File: src/rtl/pkt_buf_ctrl_pkg.sv
// rtl/pkt_buf_ctrl_pkg.sv - shared state encoding and default widths for the packet buffer controller
package pkt_buf_ctrl_pkg;

  typedef enum logic [1:0] {
    ST_IDLE = 2'd0,
    ST_RECV = 2'd1,
    ST_PROC = 2'd2,
    ST_SEND = 2'd3
  } state_e;

  localparam int DEF_ADDR_WIDTH = 8;
  localparam int DEF_CTRL_WIDTH = 8;

endpackage

File: src/rtl/pkt_buf_ctrl_rd_pipe.sv
// rtl/pkt_buf_ctrl_rd_pipe.sv - read pointer, issue gating and one-cycle out_wr pipeline for draining
module pkt_buf_ctrl_rd_pipe
  import pkt_buf_ctrl_pkg::*;
#(
  parameter int ADDR_WIDTH = DEF_ADDR_WIDTH
) (
  input  logic                  clk,
  input  logic                  reset,
  input  logic                  start,
  input  logic                  active,
  input  logic                  out_rdy,
  input  logic [ADDR_WIDTH-1:0] pkt_last,
  output logic [ADDR_WIDTH-1:0] rptr,
  output logic                  out_wr,
  output logic                  done
);

  logic [ADDR_WIDTH-1:0] rptr_q, rptr_d;
  logic                  last_issued_q, last_issued_d;
  logic                  out_wr_q, out_wr_d;
  logic                  issue;

  // A flag rather than rptr <= pkt_last, so a packet ending at the top address cannot wrap.
  assign issue = active & out_rdy & ~last_issued_q;

  always_ff @(posedge clk) begin
    if (reset) begin
      rptr_q        <= '0;
      last_issued_q <= 1'b0;
      out_wr_q      <= 1'b0;
    end else begin
      rptr_q        <= rptr_d;
      last_issued_q <= last_issued_d;
      out_wr_q      <= out_wr_d;
    end
  end

  always_comb begin
    rptr_d        = rptr_q;
    last_issued_d = last_issued_q;
    out_wr_d      = issue;
    if (start) begin
      rptr_d        = '0;
      last_issued_d = 1'b0;
    end else if (issue) begin
      rptr_d = rptr_q + ADDR_WIDTH'(1);
      if (rptr_q == pkt_last) last_issued_d = 1'b1;
    end
  end

  assign rptr   = rptr_q;
  assign out_wr = out_wr_q;
  assign done   = active & last_issued_q & out_wr_q;

endmodule

File: src/rtl/pkt_buf_ctrl.sv
// rtl/pkt_buf_ctrl.sv - single-packet CPU buffer controller: network fill, CPU handoff, downstream drain
module pkt_buf_ctrl
  import pkt_buf_ctrl_pkg::*;
#(
  parameter int ADDR_WIDTH = DEF_ADDR_WIDTH,
  parameter int CTRL_WIDTH = DEF_CTRL_WIDTH
) (
  input  logic                  clk,
  input  logic                  reset,
  input  logic                  in_wr,
  input  logic [CTRL_WIDTH-1:0] in_ctrl,
  output logic                  in_rdy,
  input  logic                  out_rdy,
  output logic                  out_wr,
  input  logic                  cpu_done,
  input  logic                  cpu_wen,
  input  logic [ADDR_WIDTH-1:0] cpu_addr,
  output logic                  mem_wen,
  output logic [ADDR_WIDTH-1:0] mem_waddr,
  output logic [ADDR_WIDTH-1:0] mem_raddr,
  output logic                  cpu_sel,
  output logic [ADDR_WIDTH-1:0] pkt_last,
  output logic                  ovf_err
);

  localparam logic [ADDR_WIDTH-1:0] TOP_ADDR = '1;

  state_e                state_q, state_d;
  logic [ADDR_WIDTH-1:0] wptr_q, wptr_d;
  logic [ADDR_WIDTH-1:0] pkt_last_q, pkt_last_d;
  logic                  ovf_err_q, ovf_err_d;
  logic                  cpu_sel_q, cpu_sel_d;
  logic                  full_q, full_d;
  logic                  seen_zero_q, seen_zero_d;

  logic                  net_wen, ctrl_zero, is_eop, at_top;
  logic                  rd_start, rd_done;
  logic [ADDR_WIDTH-1:0] rptr;

  // EOP needs a data word (ctrl == 0) earlier in the packet, so module headers never end it.
  assign ctrl_zero = (in_ctrl == '0);
  assign is_eop    = seen_zero_q & ~ctrl_zero;
  assign at_top    = (wptr_q == TOP_ADDR);
  assign rd_start  = (state_q == ST_PROC) & cpu_done;

  pkt_buf_ctrl_rd_pipe #(.ADDR_WIDTH(ADDR_WIDTH)) u_rd_pipe (
    .clk      (clk),
    .reset    (reset),
    .start    (rd_start),
    .active   (state_q == ST_SEND),
    .out_rdy  (out_rdy),
    .pkt_last (pkt_last_q),
    .rptr     (rptr),
    .out_wr   (out_wr),
    .done     (rd_done)
  );

  always_ff @(posedge clk) begin
    if (reset) begin
      state_q     <= ST_IDLE;
      wptr_q      <= '0;
      pkt_last_q  <= '0;
      ovf_err_q   <= 1'b0;
      cpu_sel_q   <= 1'b0;
      full_q      <= 1'b0;
      seen_zero_q <= 1'b0;
    end else begin
      state_q     <= state_d;
      wptr_q      <= wptr_d;
      pkt_last_q  <= pkt_last_d;
      ovf_err_q   <= ovf_err_d;
      cpu_sel_q   <= cpu_sel_d;
      full_q      <= full_d;
      seen_zero_q <= seen_zero_d;
    end
  end

  always_comb begin
    state_d     = state_q;
    wptr_d      = wptr_q;
    pkt_last_d  = pkt_last_q;
    ovf_err_d   = ovf_err_q;
    full_d      = full_q;
    seen_zero_d = seen_zero_q;
    case (state_q)
      ST_IDLE: begin
        wptr_d      = '0;
        full_d      = 1'b0;
        seen_zero_d = 1'b0;
        if (net_wen) begin
          state_d     = ST_RECV;
          wptr_d      = ADDR_WIDTH'(1);
          seen_zero_d = ctrl_zero;
        end
      end
      ST_RECV: begin
        if (net_wen) begin
          seen_zero_d = seen_zero_q | ctrl_zero;
          if (at_top) full_d = 1'b1;
          else        wptr_d = wptr_q + ADDR_WIDTH'(1);
          if (is_eop || at_top) begin
            state_d    = ST_PROC;
            pkt_last_d = wptr_q;
            if (!is_eop) ovf_err_d = 1'b1;
          end
        end
      end
      ST_PROC: if (cpu_done) state_d = ST_SEND;
      ST_SEND: begin
        if (rd_done) begin
          state_d = ST_IDLE;
          wptr_d  = '0;
          full_d  = 1'b0;
        end
      end
      default: state_d = ST_IDLE;
    endcase
    cpu_sel_d = (state_d == ST_PROC);
  end

  always_comb begin
    in_rdy    = ((state_q == ST_IDLE) || (state_q == ST_RECV)) & ~full_q;
    net_wen   = in_wr & in_rdy;
    mem_wen   = cpu_sel_q ? cpu_wen : net_wen;
    mem_waddr = cpu_sel_q ? cpu_addr : wptr_q;
    mem_raddr = (state_q == ST_SEND) ? rptr : cpu_addr;
  end

  assign cpu_sel  = cpu_sel_q;
  assign pkt_last = pkt_last_q;
  assign ovf_err  = ovf_err_q;

endmodule

File: config.mk
export PLATFORM = ihp-sg13g2
export DESIGN_NAME = pkt_buf_ctrl
export DESIGN_NICKNAME = d
export VERILOG_FILES = /design/src/rtl/pkt_buf_ctrl_pkg.sv /design/src/rtl/pkt_buf_ctrl_rd_pipe.sv /design/src/rtl/pkt_buf_ctrl.sv
export SDC_FILE = /design/constraint.sdc
export NUM_CORES = 1
export LEC_CHECK = 0
export ABC_CLOCK_PERIOD_IN_PS = 1500
export BUFFER_PORTS_ARGS = -buffer_cell sg13g2_buf_2
export CORE_MARGIN = 20
export CORE_UTILIZATION = 55
export DETAILED_ROUTE_END_ITERATION = 10
export PLACE_DENSITY_LB_ADDON = 0.12
export SETUP_SLACK_MARGIN = 0.15
export SLEW_MARGIN = 5
export SYNTH_ARGS = -nofsm -noshare
export SYNTH_HDL_FRONTEND = slang
export SYNTH_SLANG_ARGS = --single-unit
File: constraint.sdc
create_clock -name clk -period 1.5 [get_ports clk]
set_input_delay 0.45 -clock clk [delete_from_list [all_inputs] [get_ports clk]]
set_output_delay 0.45 -clock clk [all_outputs]
set_load 0.02 [all_outputs]
File: ihp-sg13g2_excerpts/config.mk
# From ihp-sg13g2/config.mk (excerpt)
# A value set with ?= is a default, which the design's own settings replace.
export DONT_USE_CELLS += \
sg13g2_lgcp_1 \
sg13g2_sighold \
sg13g2_slgcp_1 \
sg13g2_dfrbp_2
export MIN_ROUTING_LAYER    ?= Metal2
export MAX_ROUTING_LAYER    ?= Metal5
File: ihp-sg13g2_excerpts/tech.lef
# From ihp-sg13g2/lef/sg13g2_tech.lef (excerpt)
LAYER Metal2
  TYPE ROUTING ;
  DIRECTION VERTICAL ;
  PITCH 0.48 ;
  WIDTH 0.20 ;
END Metal2
LAYER Metal3
  TYPE ROUTING ;
  DIRECTION HORIZONTAL ;
  PITCH 0.42 ;
  WIDTH 0.20 ;
END Metal3
LAYER Metal4
  TYPE ROUTING ;
  DIRECTION VERTICAL ;
  PITCH 0.48 ;
  WIDTH 0.20 ;
END Metal4
LAYER Metal5
  TYPE ROUTING ;
  DIRECTION HORIZONTAL ;
  PITCH 0.42 ;
  WIDTH 0.20 ;
END Metal5
# From ihp-sg13g2/lef/sg13g2_stdcell.lef (excerpt)
SITE CoreSite
  CLASS CORE ;
  SIZE 0.48 BY 3.78 ;
END CoreSite
File: ihp-sg13g2_excerpts/setRC.tcl
# From ihp-sg13g2/setRC.tcl (excerpt)
# Resistance in kohm and capacitance in pF, per um of wire. Final timing uses extracted values instead.
set_layer_rc -layer Metal2 -resistance 2.53519E-03 -capacitance 1.69121E-04
set_layer_rc -layer Metal3 -resistance 1.54329E-03 -capacitance 1.82832E-04
set_layer_rc -layer Metal4 -resistance 6.31424E-04 -capacitance 1.66454E-04
set_layer_rc -layer Metal5 -resistance 6.84051E-04 -capacitance 8.57431E-05
set_wire_rc -signal -resistance 2.07259E-03 -capacitance 1.73072E-04
set_wire_rc -clock -resistance 2.48603E-03 -capacitance 1.44812E-04
File: ihp-sg13g2_excerpts/cells.lib
/* An excerpt, not the whole library; the values are those that the flow read. Cells: for some kinds
   of gate, the type with the most instances after synthesis of the first run. Some cells of the
   worst setup path after layout of the first run are included. Delay tables are given for some arcs
   of that path. Everything else is left out. */
/* ihp-sg13g2/lib/sg13g2_stdcell_typ_1p20V_25C.lib */
library (sg13g2_stdcell_typ_1p20V_25C) {
  delay_model : table_lookup;
  capacitive_load_unit (1,pf);
  leakage_power_unit : "1pW";
  time_unit : "1ns";
  voltage_unit : "1V";
  nom_temperature : 25;
  nom_voltage : 1.2;
  operating_conditions (sg13g2_stdcell_typ_1p20V_25C) {
    process : 1;
    temperature : 25;
    voltage : 1.2;
  }
  lu_table_template (TIMING_DELAY_7x7ds1) {
    variable_1 : input_net_transition;
    variable_2 : total_output_net_capacitance;
  }
  cell (sg13g2_dfrbpq_1) {
    area : 48.9888;
    cell_leakage_power : 510.516;
    pin (Q) {
      direction : "output";
      function : "IQ";
    }
    pin (CLK) {
      direction : "input";
      capacitance : 0.00276968;
    }
    pin (D) {
      direction : "input";
      capacitance : 0.00141962;
    }
    pin (RESET_B) {
      direction : "input";
      capacitance : 0.00508666;
    }
    ff (IQ,IQN) {
      clear : "RESET_B'";
      clocked_on : "CLK";
      next_state : "D";
    }
  }
  cell (sg13g2_mux2_1) {
    area : 18.144;
    cell_leakage_power : 246.339;
    pin (X) {
      direction : "output";
      function : "(!S*A0)+(S*A1)";
      timing () {
        related_pin : "A0";
        timing_sense : positive_unate;
        timing_type : combinational;
        cell_rise (TIMING_DELAY_7x7ds1) {
          index_1 ("0.0186, 0.0966, 0.174, 0.3294, 0.6408, 1.263, 2.5074");
          index_2 ("0.001, 0.0234, 0.039, 0.0648, 0.108, 0.18, 0.3");
          values ( \
            "0.0777625, 0.147273, 0.190965, 0.26268, 0.382368, 0.581847, 0.913768", \
            "0.112718, 0.182556, 0.226343, 0.298075, 0.417865, 0.617136, 0.948978", \
            "0.136505, 0.207222, 0.25115, 0.32316, 0.442973, 0.642231, 0.974335", \
            "0.170835, 0.242963, 0.286643, 0.35909, 0.479003, 0.678387, 1.01013", \
            "0.218396, 0.296652, 0.339802, 0.411553, 0.53116, 0.730301, 1.06282", \
            "0.278558, 0.370748, 0.41202, 0.483438, 0.602774, 0.802315, 1.13396", \
            "0.350312, 0.463567, 0.511556, 0.583101, 0.703297, 0.902573, 1.23461" \
          );
        }
      }
    }
    pin (A0) {
      direction : "input";
      capacitance : 0.00278055;
    }
    pin (A1) {
      direction : "input";
      capacitance : 0.00288461;
    }
    pin (S) {
      direction : "input";
      capacitance : 0.00505031;
    }
  }
  cell (sg13g2_nor2_1) {
    area : 7.2576;
    cell_leakage_power : 82.9235;
    pin (Y) {
      direction : "output";
      function : "!(A+B)";
    }
    pin (A) {
      direction : "input";
      capacitance : 0.00304068;
    }
    pin (B) {
      direction : "input";
      capacitance : 0.00291906;
    }
  }
  cell (sg13g2_nor2_2) {
    area : 10.8864;
    pin (Y) {
      direction : "output";
      function : "!(A+B)";
      timing () {
        related_pin : "A";
        timing_sense : negative_unate;
        timing_type : combinational;
        cell_rise (TIMING_DELAY_7x7ds1) {
          index_1 ("0.0186, 0.0966, 0.174, 0.3294, 0.6408, 1.263, 2.5074");
          index_2 ("0.001, 0.0234, 0.039, 0.0648, 0.108, 0.18, 0.3");
          values ( \
            "0.0393946, 0.106203, 0.15156, 0.226241, 0.351065, 0.55913, 0.905332", \
            "0.0627281, 0.136898, 0.183051, 0.258155, 0.383367, 0.591488, 0.938075", \
            "0.0745904, 0.16073, 0.209575, 0.286174, 0.411712, 0.620061, 0.966714", \
            "0.0886413, 0.198483, 0.254663, 0.338018, 0.468399, 0.678387, 1.02547", \
            "0.103554, 0.253653, 0.325128, 0.424193, 0.570256, 0.792368, 1.14477", \
            "0.12346, 0.326083, 0.422011, 0.551189, 0.728166, 0.984079, 1.36435", \
            "0.151259, 0.4223, 0.551574, 0.725507, 0.961217, 1.27751, 1.72753" \
          );
        }
      }
    }
    pin (A) {
      direction : "input";
      capacitance : 0.00580332;
    }
    pin (B) {
      direction : "input";
      capacitance : 0.00560432;
    }
  }
}
Word-level counts from Yosys, hierarchy flattened
Index checks and enable logic that the tools add are counted.
- muxes and demuxes: 21
- reductions and logical operators: 13
- equality and inequality tests: 10
- bitwise operators: 13
- add/sub/neg operators: 2
- operator list (operator ; number):
    8-bit two-way mux ; 5
    8-bit case mux with 3 select lines ; 1
    8-bit by 1-bit adder with 8-bit output, second input constant ; 2
    4-bit AND reduction ; 3
    2-bit two-way mux ; 5
    1-bit bitwise AND ; 8
    8-bit equality test ; 1
    8-bit equality test, second input constant ; 1
    8-bit logical NOT ; 1
    2-bit != test, second input constant ; 4
    2-bit case mux with 4 select lines ; 1
    1-bit two-way mux ; 7
    2-bit equality test, second input constant ; 3
    1-bit inverter ; 4
    2-bit AND reduction ; 2
    1-bit case mux with 3 select lines ; 1
    3-bit AND reduction ; 1
    3-bit nonzero test ; 1
    2-bit by 1-bit equality test with 1-bit output, second input constant ; 1
    2-bit logical NOT ; 1
    1-bit logical OR ; 2
    1-bit case mux with 2 select lines ; 1
    2-bit nonzero test ; 1
    2-bit OR reduction ; 1
    1-bit bitwise OR ; 1
- flip-flop bits (word level): 32
- output and inout port bits: 29
- input port bits: 22
- word-level logic and storage cells: 69

Depth between registers and ports, before layout
Gate-level depths: netlist of the first run.
- word-level depth: 8
- mapped depth: 6
- mapped depth without buffers: 4

Cells and area by module
From an unflattened synthesis of the first run, not the netlist that was laid out.
- cell total of the unflattened synthesis: 213
- area, all modules: 3523.4 um2
- modules (own cells, without submodules) (module ; cells an instance ; area each (um2) ; seq. area each (um2) ; times used):
    pkt_buf_ctrl ; 153 ; 2476.5 ; 1077.8 ; 1
    pkt_buf_ctrl_rd_pipe ; 60 ; 1046.9 ; 489.9 ; 1

Least setup slack after synthesis of the first run
OpenSTA, ideal clock, no wires.
- path kind: register to output
- start: register state_q[1]
- end: output port mem_raddr[4]
- stages on the path, launching flop included: 5
- path buffers: 2
- data required time: 1050 ps
- setup slack: 183 ps
- arrival: 867 ps
- cells stage by stage: dfrbpq_1 > buf_1 > nand2_1 > buf_1 > o21ai_1
- longest elaborated chain between the ends: 2
- RTL lines (element ; RTL line ; text):
    start: declaration ; pkt_buf_ctrl.sv:28 ; state_e state_q, state_d;
    start signal: assignment ; pkt_buf_ctrl.sv:68 ; state_q <= state_d;
    2-bit equality test ; pkt_buf_ctrl.sv:126 ; mem_raddr = (state_q == ST_SEND) ? rptr : cpu_addr;
    8-bit two-way mux ; pkt_buf_ctrl.sv:126 ;
    end: declaration ; pkt_buf_ctrl.sv:20 ; output logic [ADDR_WIDTH-1:0] mem_raddr,
No other way between the ends.

Final worst setup path of the first run
- start: input port in_wr
- end: output port mem_wen
- longest elaborated chain between the ends: 2
- RTL lines (element ; RTL line ; text):
    start: declaration ; pkt_buf_ctrl.sv:10 ; input logic in_wr,
    1-bit bitwise AND ; pkt_buf_ctrl.sv:123 ; net_wen = in_wr & in_rdy;
    1-bit two-way mux ; pkt_buf_ctrl.sv:124 ; mem_wen = cpu_sel_q ? cpu_wen : net_wen;
    end: declaration ; pkt_buf_ctrl.sv:18 ; output logic mem_wen,
No other way between the ends.

Use of the excerpt's cells after synthesis of the first run
- cells by type (cell ; number ; area of all instances (um2)):
    dfrbpq_1 ; 32 ; 1567.6
    nor2_1 ; 24 ; 174.2
    mux2_1 ; 20 ; 362.9
    types not in the excerpt (28) ; 149 ; 1436.9
    all cells ; 225 ; 3541.6

Cell delays on the worst setup path of the routed design of the first run
With extracted wires. A load is pins plus wire; the timer also models wire resistance, so a delay can differ from the table's value at that load.
- path kind: input to output
- input arrival: 0.4500 ns
- arc by arc (cell ; pins ; edges ; wire delay to the input (ns) ; slew at the input (ns) ; fanout ; load (pF) ; cell delay (ns)):
    buf_2 ; A to X ; rise to rise ; 0.0000 ; 0.0001 ; 2 ; 0.0106 ; 0.0618
    nand2b_2 ; B to Y ; rise to fall ; 0.0001 ; 0.0318 ; 2 ; 0.0093 ; 0.0501
    nor2_2 ; A to Y ; fall to rise ; 0.0000 ; 0.0425 ; 3 ; 0.0139 ; 0.0861
    mux2_1 ; A0 to X ; rise to rise ; 0.0002 ; 0.0735 ; 1 ; 0.0102 ; 0.1310
    buf_8 ; A to X ; rise to rise ; 0.0001 ; 0.0565 ; 1 ; 0.0223 ; 0.0825
- arrival: 0.8624 ns
- data required time: 1.0500 ns
- setup slack: 0.1876 ns

==> impl_metrics.ini, run 1 <==
[floorplan]
rows = 20
n_tap_cell = 0
core-area_um2 = 6020
die_x_um = 120
die_area_um2 = 14500
die_height_um = 120
io_pins = 51
initial_core_util_pct = 58.8

[clocking]
cts_buffers = 9
clk_pin_slew_ps = 40
holdBufCountCts = 0
cts_root_buffer = buf_4
clock_latency_ps = 220
cts_tree = done
clock-sinks = 32
htreeDepth = 3
clock_path_buffers = 2

[timing]
max_freq_mhz = 762
hold_viol_final = 0
fin_tns_setup_ps = 0
fin_crit_sh_pct = 87.5
relSlewSlack_pct = 89.9
setup_viol = 0
final_max_slew_viol_count = 0
fanout_violations = 0
fin_skew_ps = 5.96
fin_crit_ps = 1310
rsz0062_at_grt = yes
worst_pin_slew_ps = 253

[synthesis]
yosysMostFrequentCell = dfrbpq_1
ys_warn_count = 1
syn_area_per_cell_um2 = 15.7
ys.flop_type = dfrbpq_1
synth_top_area_share_pct = 44.3
ys_seq_area_share_pct = 44.3
netlist_area_um2 = 3540
syn_inst = 225
yosysTopAreaCell = dfrbpq_1
synthTopCellsByCount = dfrbpq_1, nor2_1, mux2_1, nand2_1, o21ai_1
yosysUniqueCellTypes = 31
yosys-top-cells-area = dfrbpq_1, mux2_1, nor2_1
synth_seq_cells = 32

[layout]
nNetsFinal = 358
antenna_cells = 0
layoutNonFillerInstCount = 334
areaGrowthSynthToFinish_pct = 29.2
drive_above_1_share_pct = 22.8

[setup_path]
worstReg2RegStart = state_q[0]$_SDFF_PP0_
reg2regPathDepth = 5
endpoint = mem_wen
cp.depth = 5
startpoint = in_wr
cp.arrival_ps = 860
worstSetupPathType = input port to primary output
slowest_stage = mux2_1
critical_path_peak_fanout = 3
cp_top_family = buffers and inverters
required_ps = 1050
r2r_slack_ps = 270
critPathBufInv = 2
cp-start-kind = input port
rr_endpoint = u_rd_pipe.rptr[7]$_SDFFE_PP0P_
path_cells = buf_2 > nand2b_2 > nor2_2 > mux2_1 > buf_8
slowest_delay_ps = 130
worstSetupEndpointType = primary output

[route]
antenna_left = 0
first_iter_violations = 112
viasPerCell = 5.52
routed_wl_mm = 7.63
routed-via-count = 1843
wire_per_inst_um = 22.8
wl_metal4_um = 180
drtPass1Iterations = 4
route.metal3.wl_mm = 3.03
drc = 0
wl_metal2_mm = 4.42

[status]
status = finished clean

[flow_run]
maxCapViolations = 0

[hold_path]
hold_class = register to register

[global_routing]
grt_pass1_wl_mm = 11.7
antenna_found_initial = 0
grt.total_usage_pct = 7.45
grt_max_degree = 9
overflow = 0
grt_pass1_vias = 1857

[placement]
post-dp-hpwl_mm = 6.13
dp.cells = 313
numPortBuffers = 50
routabilityCongestion = 0.504

[power_and_ir_drop]
power_w = 0.00169
ir_worst_vdd_mv = 3.15
power.density_nw_per_um2 = 370
power.leakage_nw = 116
-- registers in the layout, summed over array words and instances (netlist names) --
signal and count:
seen_zero_q 1, u_rd_pipe.out_wr 1, pkt_last 8, cpu_sel 1, u_rd_pipe.rptr 8, full_q 1, wptr_q 8, state_q 2
ovf_err 1, u_rd_pipe.last_issued_q 1
-- worst min-delay path by stage --
stage | cells past startpoint | endpoint | from | slack, ps
5_1_grt | 2 | ovf_err$_SDFFE_PP0P_ | ovf_err$_SDFFE_PP0P_ | 310
6_report | 2 | ovf_err$_SDFFE_PP0P_ | ovf_err$_SDFFE_PP0P_ | 300
2_1_floorplan | 2 | full_q$_SDFFE_PP0P_ | full_q$_SDFFE_PP0P_ | 280
3_5_place_dp | 2 | ovf_err$_SDFFE_PP0P_ | ovf_err$_SDFFE_PP0P_ | 290
4_1_cts | 2 | ovf_err$_SDFFE_PP0P_ | ovf_err$_SDFFE_PP0P_ | 300
3_3_place_gp | 2 | ovf_err$_SDFFE_PP0P_ | ovf_err$_SDFFE_PP0P_ | 280
-- cells by family (layout without fill, tap and decap cells) --
logic type	Yosys count	in the layout	share of synthesized area, %
AND/OR/NAND/NOR	95	95	23.6
AO/OA/AOI/OAI	42	42	12.0
flip-flops	32	32	44.3
buffers and inverters	22	100	4.30
multiplexers	20	20	10.2
XOR/XNOR	13	13	5.33
other	1	32	0.205
-- routing by layer --
| metal | vias to the layer above | global-route usage (%) | part of all wire, % |
|---|---|---|---|
| Metal2 | 818 | 20.2 | 58 |
| Metal1 | 989 | - | - |
| Metal4 | 0 | 0 | 2.4 |
| Metal5 | - | 0 | 0 |
| Metal3 | 36 | 10.8 | 40 |
-- stage by stage --
| step | area [um2] | worst slack [ps] | hold slack (ps) | util [%] |
|---|---|---|---|---|
| after floorplan | 3770 | 183 | 280 | - |
| after global placement | 4260 | 104 | 282 | 70.8 |
| after detailed placement | 4260 | 96.4 | 290 | 70.8 |
| after CTS | 4430 | 126 | 301 | 73.6 |
| after global routing | 4580 | 113 | 315 | 76.0 |
| final | 4580 | 188 | 300 | 76.0 |
-- cell type report --
type                            count  area, um2
Clock buffer                        9        131
Timing Repair Buffer               78        742
Sequential cell                    32       1570
Fill cell                         279       1450
Inverter                           13       70.8
Tie cell                           32        232
Multi-Input combinational cell    170       1830
-- tightest hold or removal path: stages, from the launching register on --
cell and delay [ps]:
dfrbpq_1 180, inv_1 30, a21oi_1 50
-- cell usage in the layout (no fill, tap or decap), drive strengths merged, types with 13 or more instances in the layout --
cell / count
nor2: 24
nand2: 21
tiehi: 32
buf: 87
o21ai: 16
a21oi: 16
mux2: 20
nor2b: 13
inv: 13
dfrbpq: 32
-- power by group --
part	internal, W	switching [W]
Combinational	0.0000512	0.0000717
Clock	0.000219	0.000189
Sequential	0.00116	0.00000233
-- what timing repair did --
item / in CTS / in global routing
gates resized for setup: 8 / 11
setup endpoints to repair: 12 / 15
pin swaps: 1 / 2
setup buffers: 2 / 10
(Power assumes the default switching activity.)
==> run 2, diff against run 1 <==
--- a/config.mk
+++ b/config.mk
@@ -5,11 +5,13 @@
 export SDC_FILE = /design/constraint.sdc
 export NUM_CORES = 1
 export LEC_CHECK = 0
-export ABC_CLOCK_PERIOD_IN_PS = 1500
+export ABC_CLOCK_PERIOD_IN_PS = 1300
 export BUFFER_PORTS_ARGS = -buffer_cell sg13g2_buf_2
+export CAP_MARGIN = 20
 export CORE_MARGIN = 20
 export CORE_UTILIZATION = 55
 export DETAILED_ROUTE_END_ITERATION = 10
+export HOLD_SLACK_MARGIN = 0.03
 export PLACE_DENSITY_LB_ADDON = 0.12
 export SETUP_SLACK_MARGIN = 0.15
 export SLEW_MARGIN = 5
==> constraint.sdc (replaced) <==
create_clock -name clk -period 1.3 [get_ports clk]
set_input_delay 0.39 -clock clk [delete_from_list [all_inputs] [get_ports clk]]
set_output_delay 0.39 -clock clk [all_outputs]
set_load 0.02 [all_outputs]
==> run 2 against run 1 <==
Worst hold slack improved by 3.8 ps. Wire length rose by 7.7%. Count of clock-buffer cells in the layout did not move. Sequential power rose by 16%. Clock skew fell by 1.8 ps. Combinational power rose by 35%. Flip-flop and latch count did not move. Largest cell class unchanged. Design area rose by 5.6%.
==> impl_metrics.ini, run 2 (synthesized netlist as in run 1, its figures left out) <==
[status]
status = finished clean

[layout]
final_cell_mix = buf_2, tiehi, buf_1
antenna_cells = 0
drive_above_1_share_pct = 27.0
nNetsFinal = 372
areaGrowthSynthToFinish_pct = 36.4
final_util_pct = 80.2
layout_commonest_cell = buf_2

[hold_path]
hold_class = register to register

[route]
wire_per_inst_um = 23.6
drc = 0
wl_metal4_um = 241
drtPass1Iterations = 4
viasPerCell = 5.55
first_iter_violations = 76
antenna_left = 0
routed-via-count = 1932
wl_metal2_mm = 4.70
route.metal3.wl_mm = 3.27
routed_wl_mm = 8.22

[power_and_ir_drop]
ir_worst_vdd_mv = 2.88
power.density_nw_per_um2 = 409
power.leakage_nw = 107

[global_routing]
grt_pass1_wl_mm = 12.1
grt_max_degree = 9
antenna_found_initial = 0
grt_pass1_vias = 1857
grt.total_usage_pct = 7.78
overflow = 0

[timing]
fanout_violations = 0
final_max_slew_viol_count = 0
setup_viol = 0
finalWorstSetupSlack_ps = 29.5
fin_crit_sh_pct = 97.7
hold_viol_final = 0
max_freq_mhz = 787
relSlewSlack_pct = 92.1
holdWs_ps = 304
fin_crit_ps = 1270
rsz0062_at_grt = yes
worst_pin_slew_ps = 198
fin_tns_setup_ps = 0
fin_skew_ps = 4.12

[flow_run]
maxCapViolations = 0

[setup_path]
rr_endpoint = u_rd_pipe.rptr[7]$_SDFFE_PP0P_
reg2regPathDepth = 5
worstSetupEndpointType = primary output
endpoint = mem_raddr[5]
startpoint = state_q[1]$_SDFF_PP0_
cp.arrival_ps = 880
r2r_slack_ps = 140
worstSetupPathType = register to primary output
worstReg2RegStart = state_q[0]$_SDFF_PP0_
cp-start-kind = register
required_ps = 910
critical_path_peak_fanout = 8

[floorplan]
n_tap_cell = 0
die_x_um = 120
core-area_um2 = 6020
die_height_um = 120
io_pins = 51
initial_core_util_pct = 58.8
rows = 20
die_area_um2 = 14500

[clocking]
cts_root_buffer = buf_4
clk_pin_slew_ps = 40
clock-sinks = 32
cts_buffers = 9
clock_latency_ps = 210
clock_path_buffers = 2
htreeDepth = 3
cts_tree = done
holdBufCountCts = 0

[placement]
numPortBuffers = 50
dp_slack_ps = 36.8
post-dp-hpwl_mm = 6.29
routabilityCongestion = 0.509
## run 2: through the flow
stage / cell area, um2 / std cells / power [W]
2_1_floorplan: 3810 / 256 / 0.00143
3_3_place_gp: 4340 / 321 / 0.00149
3_5_place_dp: 4340 / 321 / 0.00149
4_1_cts: 4700 / 337 / 0.00197
5_1_grt: 4830 / 348 / 0.00205
6_report: 4830 / 348 / 0.00197
## run 2: worst min-delay path by stage
| stage | slack [ps] | cells past startpoint | start | endpoint |
|---|---|---|---|---|
| finish | 300 | 2 | ovf_err$_SDFFE_PP0P_ | ovf_err$_SDFFE_PP0P_ |
| global route | 320 | 2 | full_q$_SDFFE_PP0P_ | full_q$_SDFFE_PP0P_ |
| CTS | 300 | 2 | ovf_err$_SDFFE_PP0P_ | ovf_err$_SDFFE_PP0P_ |
| detailed placement | 290 | 2 | ovf_err$_SDFFE_PP0P_ | ovf_err$_SDFFE_PP0P_ |
| global placement | 290 | 2 | ovf_err$_SDFFE_PP0P_ | ovf_err$_SDFFE_PP0P_ |
| floorplan | 280 | 2 | seen_zero_q$_SDFFE_PP0P_ | seen_zero_q$_SDFFE_PP0P_ |
## run 2: area by class of cell
class                      count  area (um2)
inverter                      13        72.6
clock buffer                   9         131
fill                         249        1190
timing repair buffer          92         943
sequential                    32        1580
multi-input combinational    170        1870
tie                           32         232
## run 2: where the power goes
group | total (W) | switching (W) | internal, W
logic | 0.000166 | 0.0000922 | 0.0000735
clock network | 0.000468 | 0.000216 | 0.000252
registers | 0.00134 | 0.00000251 | 0.00134
## run 2: routing by layer
layer   track usage [%]  vias up  part of all wire, %
Metal2             20.8      851                   57
Metal1                -     1023                    -
Metal4                0        0                  2.9
Metal3             11.5       58                   40
Metal5                0        -                    0
## run 2: worst max-delay path, cell delays in order, from the launching register on
cell and delay (ps):
dfrbpq_2 200, nand2_2 100, buf_8 110, mux2_1 150, buf_2 110
## run 2: repair_timing
| item | 4_1_cts | 5_1_grt |
|---|---|---|
| setup buffers | 7 | 11 |
| gates resized for setup | 25 | 12 |
| endpoints found under the setup margin | 28 | 33 |
| pin swaps | 5 | 10 |
| gates cloned | 0 | 0 |
==> run 3, diff against run 2 <==
--- a/config.mk
+++ b/config.mk
@@ -13,7 +13,6 @@
 export DETAILED_ROUTE_END_ITERATION = 10
 export HOLD_SLACK_MARGIN = 0.03
 export PLACE_DENSITY_LB_ADDON = 0.12
-export SETUP_SLACK_MARGIN = 0.15
 export SLEW_MARGIN = 5
 export SYNTH_ARGS = -nofsm -noshare
 export SYNTH_HDL_FRONTEND = slang
==> run 3 against run 2 <==
Clock power is 3% higher. Critical endpoint unchanged. Worst hold slack worse by 15 ps. Critical path type unchanged. Maximum frequency is 1.3% higher. Count of clock-buffer cells in the layout stayed put. Sequential share of layout area grew 2.0 points. Largest power group unchanged. Non-clock buffer count fell by 16.
==> impl_metrics.ini, run 3 (synthesized netlist as in run 1, its figures left out) <==
[status]
status = finished clean

[clocking]
cts_root_buffer = buf_4
clock_latency_ps = 220
clock-sinks = 32
cts_buffers = 9
clk_pin_slew_ps = 40
holdBufCountCts = 0
htreeDepth = 3
clock_path_buffers = 2
cts_tree = done

[floorplan]
n_tap_cell = 0
rows = 20
io_pins = 51
die_height_um = 120
initial_core_util_pct = 58.8
die_x_um = 120
die_area_um2 = 14500
core-area_um2 = 6020

[setup_path]
reg2regPathDepth = 6
cp-start-kind = register
cp.arrival_ps = 860
path_cells = nand2_2 > buf_4 > mux2_1 > buf_2
required_ps = 910
startpoint = state_q[0]$_SDFF_PP0_
worstReg2RegStart = state_q[0]$_SDFF_PP0_
slowest_delay_ps = 200
worstSetupEndpointType = primary output
endpoint = mem_raddr[5]
rr_endpoint = wptr_q[2]$_SDFFE_PP0P_
worstSetupPathType = register to primary output
critical_path_peak_fanout = 8
r2r_slack_ps = 80
slowest_stage = dfrbpq_2

[global_routing]
grt_pass1_vias = 1805
grt.total_usage_pct = 7.64
grt_max_degree = 9
antenna_found_initial = 0
overflow = 0
grt_pass1_wl_mm = 11.8

[layout]
drive_above_1_share_pct = 23.2
nNetsFinal = 356
areaGrowthSynthToFinish_pct = 28.1
antenna_cells = 0
finish.instance_area_um2 = 4540
final_cell_mix = buf_2, tiehi, dfrbpq_1
layout_commonest_cell = buf_2
num-fill-cells = 300
layoutNonFillerInstCount = 332

[power_and_ir_drop]
pwr-share-comb_pct = 7.0
power.density_nw_per_um2 = 432
switching_share_pct = 16.1
clock_power_share_pct = 24.6
ir_worst_vdd_mv = 5.83
power.leakage_nw = 115
p_int_w = 0.00164
p_sw_w = 0.000316
power_frac_seq_pct = 68.4

[timing]
fin_crit_sh_pct = 96.5
hold_viol_final = 0
fanout_violations = 0
final_max_slew_viol_count = 0
setup_viol = 0
max_freq_mhz = 797
fin_crit_ps = 1250
worst_pin_slew_ps = 243
fin_skew_ps = 6.06
relSlewSlack_pct = 90.3

[placement]
numPortBuffers = 50
post-dp-hpwl_mm = 6.42
dp.cells = 321
routabilityCongestion = 0.505
placed_area_um2 = 4350

[flow_run]
maxCapViolations = 0

[hold_path]
min_from = ovf_err$_SDFFE_PP0P_
hold_class = register to register
worstHoldPathCells = 2

[route]
drc = 0
first_iter_violations = 118
routed_wl_mm = 7.90
wl_metal2_mm = 4.51
viasPerCell = 5.57
antenna_left = 0
drtPass1Iterations = 4
route.metal3.wl_mm = 3.22
routed-via-count = 1849
wl_metal4_um = 179
wire_per_inst_um = 23.8
==> run 3: changes by cell type in the layout (fill, tap and decap cells not counted), moves of 2 or more <==
cell	delta
nor2b_2	-2
dfrbpq_2	-4
nand2_2	-5
buf_2	+6
buf_1	-14
buf_8	-8
dfrbpq_1	+4
nor2b_1	+2
nor4_1	+2
nand2_1	+5
nor4_2	-2
==> run 3: cell type report <==
type | instances | area, um2 | area share (%)
multi-input combinational | 170 | 1820 | 40.2
sequential | 32 | 1570 | 34.7
timing repair buffer | 76 | 708 | 15.6
tie | 32 | 232 | 5.12
clock buffer | 9 | 131 | 2.88
inverter | 13 | 70.8 | 1.56
==> run 3: how the worst min path moves through the flow <==
stage	slack, ps	to
3_5_place_dp	290	ovf_err$_SDFFE_PP0P_
3_3_place_gp	280	ovf_err$_SDFFE_PP0P_
6_report	290	ovf_err$_SDFFE_PP0P_
2_1_floorplan	280	full_q$_SDFFE_PP0P_
4_1_cts	300	ovf_err$_SDFFE_PP0P_
5_1_grt	320	ovf_err$_SDFFE_PP0P_
==> run 3: critical path: cells and delay by family, from the launching register on <==
family | cells | cell delay, ps
buffers and inverters | 2 | 220
DFF | 1 | 200
muxes | 1 | 170
and+or+nand+nor | 1 | 50
==> run 3: power groups by stage <==
stage	sequential [W]	combinational (W)	clock [W]
2_1_floorplan	0.00135	0.0000782	0
3_3_place_gp	0.00135	0.000131	0
3_5_place_dp	0.00135	0.000133	0
4_1_cts	0.00134	0.000134	0.000488
5_1_grt	0.00134	0.000149	0.000533
6_report	0.00134	0.000137	0.000483
==> run 3: repair_timing <==
item	CTS	global route
pin swaps	0	1
setup buffers	0	2
endpoints found under the setup margin	11	10
resized for setup	6	6
cloned	0	0
==> run 3: stage by stage <==
stage	setup WS, ps	util [%]	hold WS, ps	power [W]	TNS [ps]
6_report	46.1	75.3	289	0.00196	0
2_1_floorplan	43.0	-	280	0.00143	0
3_3_place_gp	20.6	72.2	282	0.00148	0
5_1_grt	-16.7	75.3	315	0.00202	-16.7
3_5_place_dp	27.8	72.2	286	0.00149	0
4_1_cts	2.38	74.7	297	0.00196	0
==> run 3: layer usage <==
layer	share of wire (%)	vias to the layer above	GRT usage [%]
Metal5	0	-	0
Metal2	57	827	20.4
Metal1	-	985	-
Metal4	2.3	0	0
Metal3	41	37	11.3
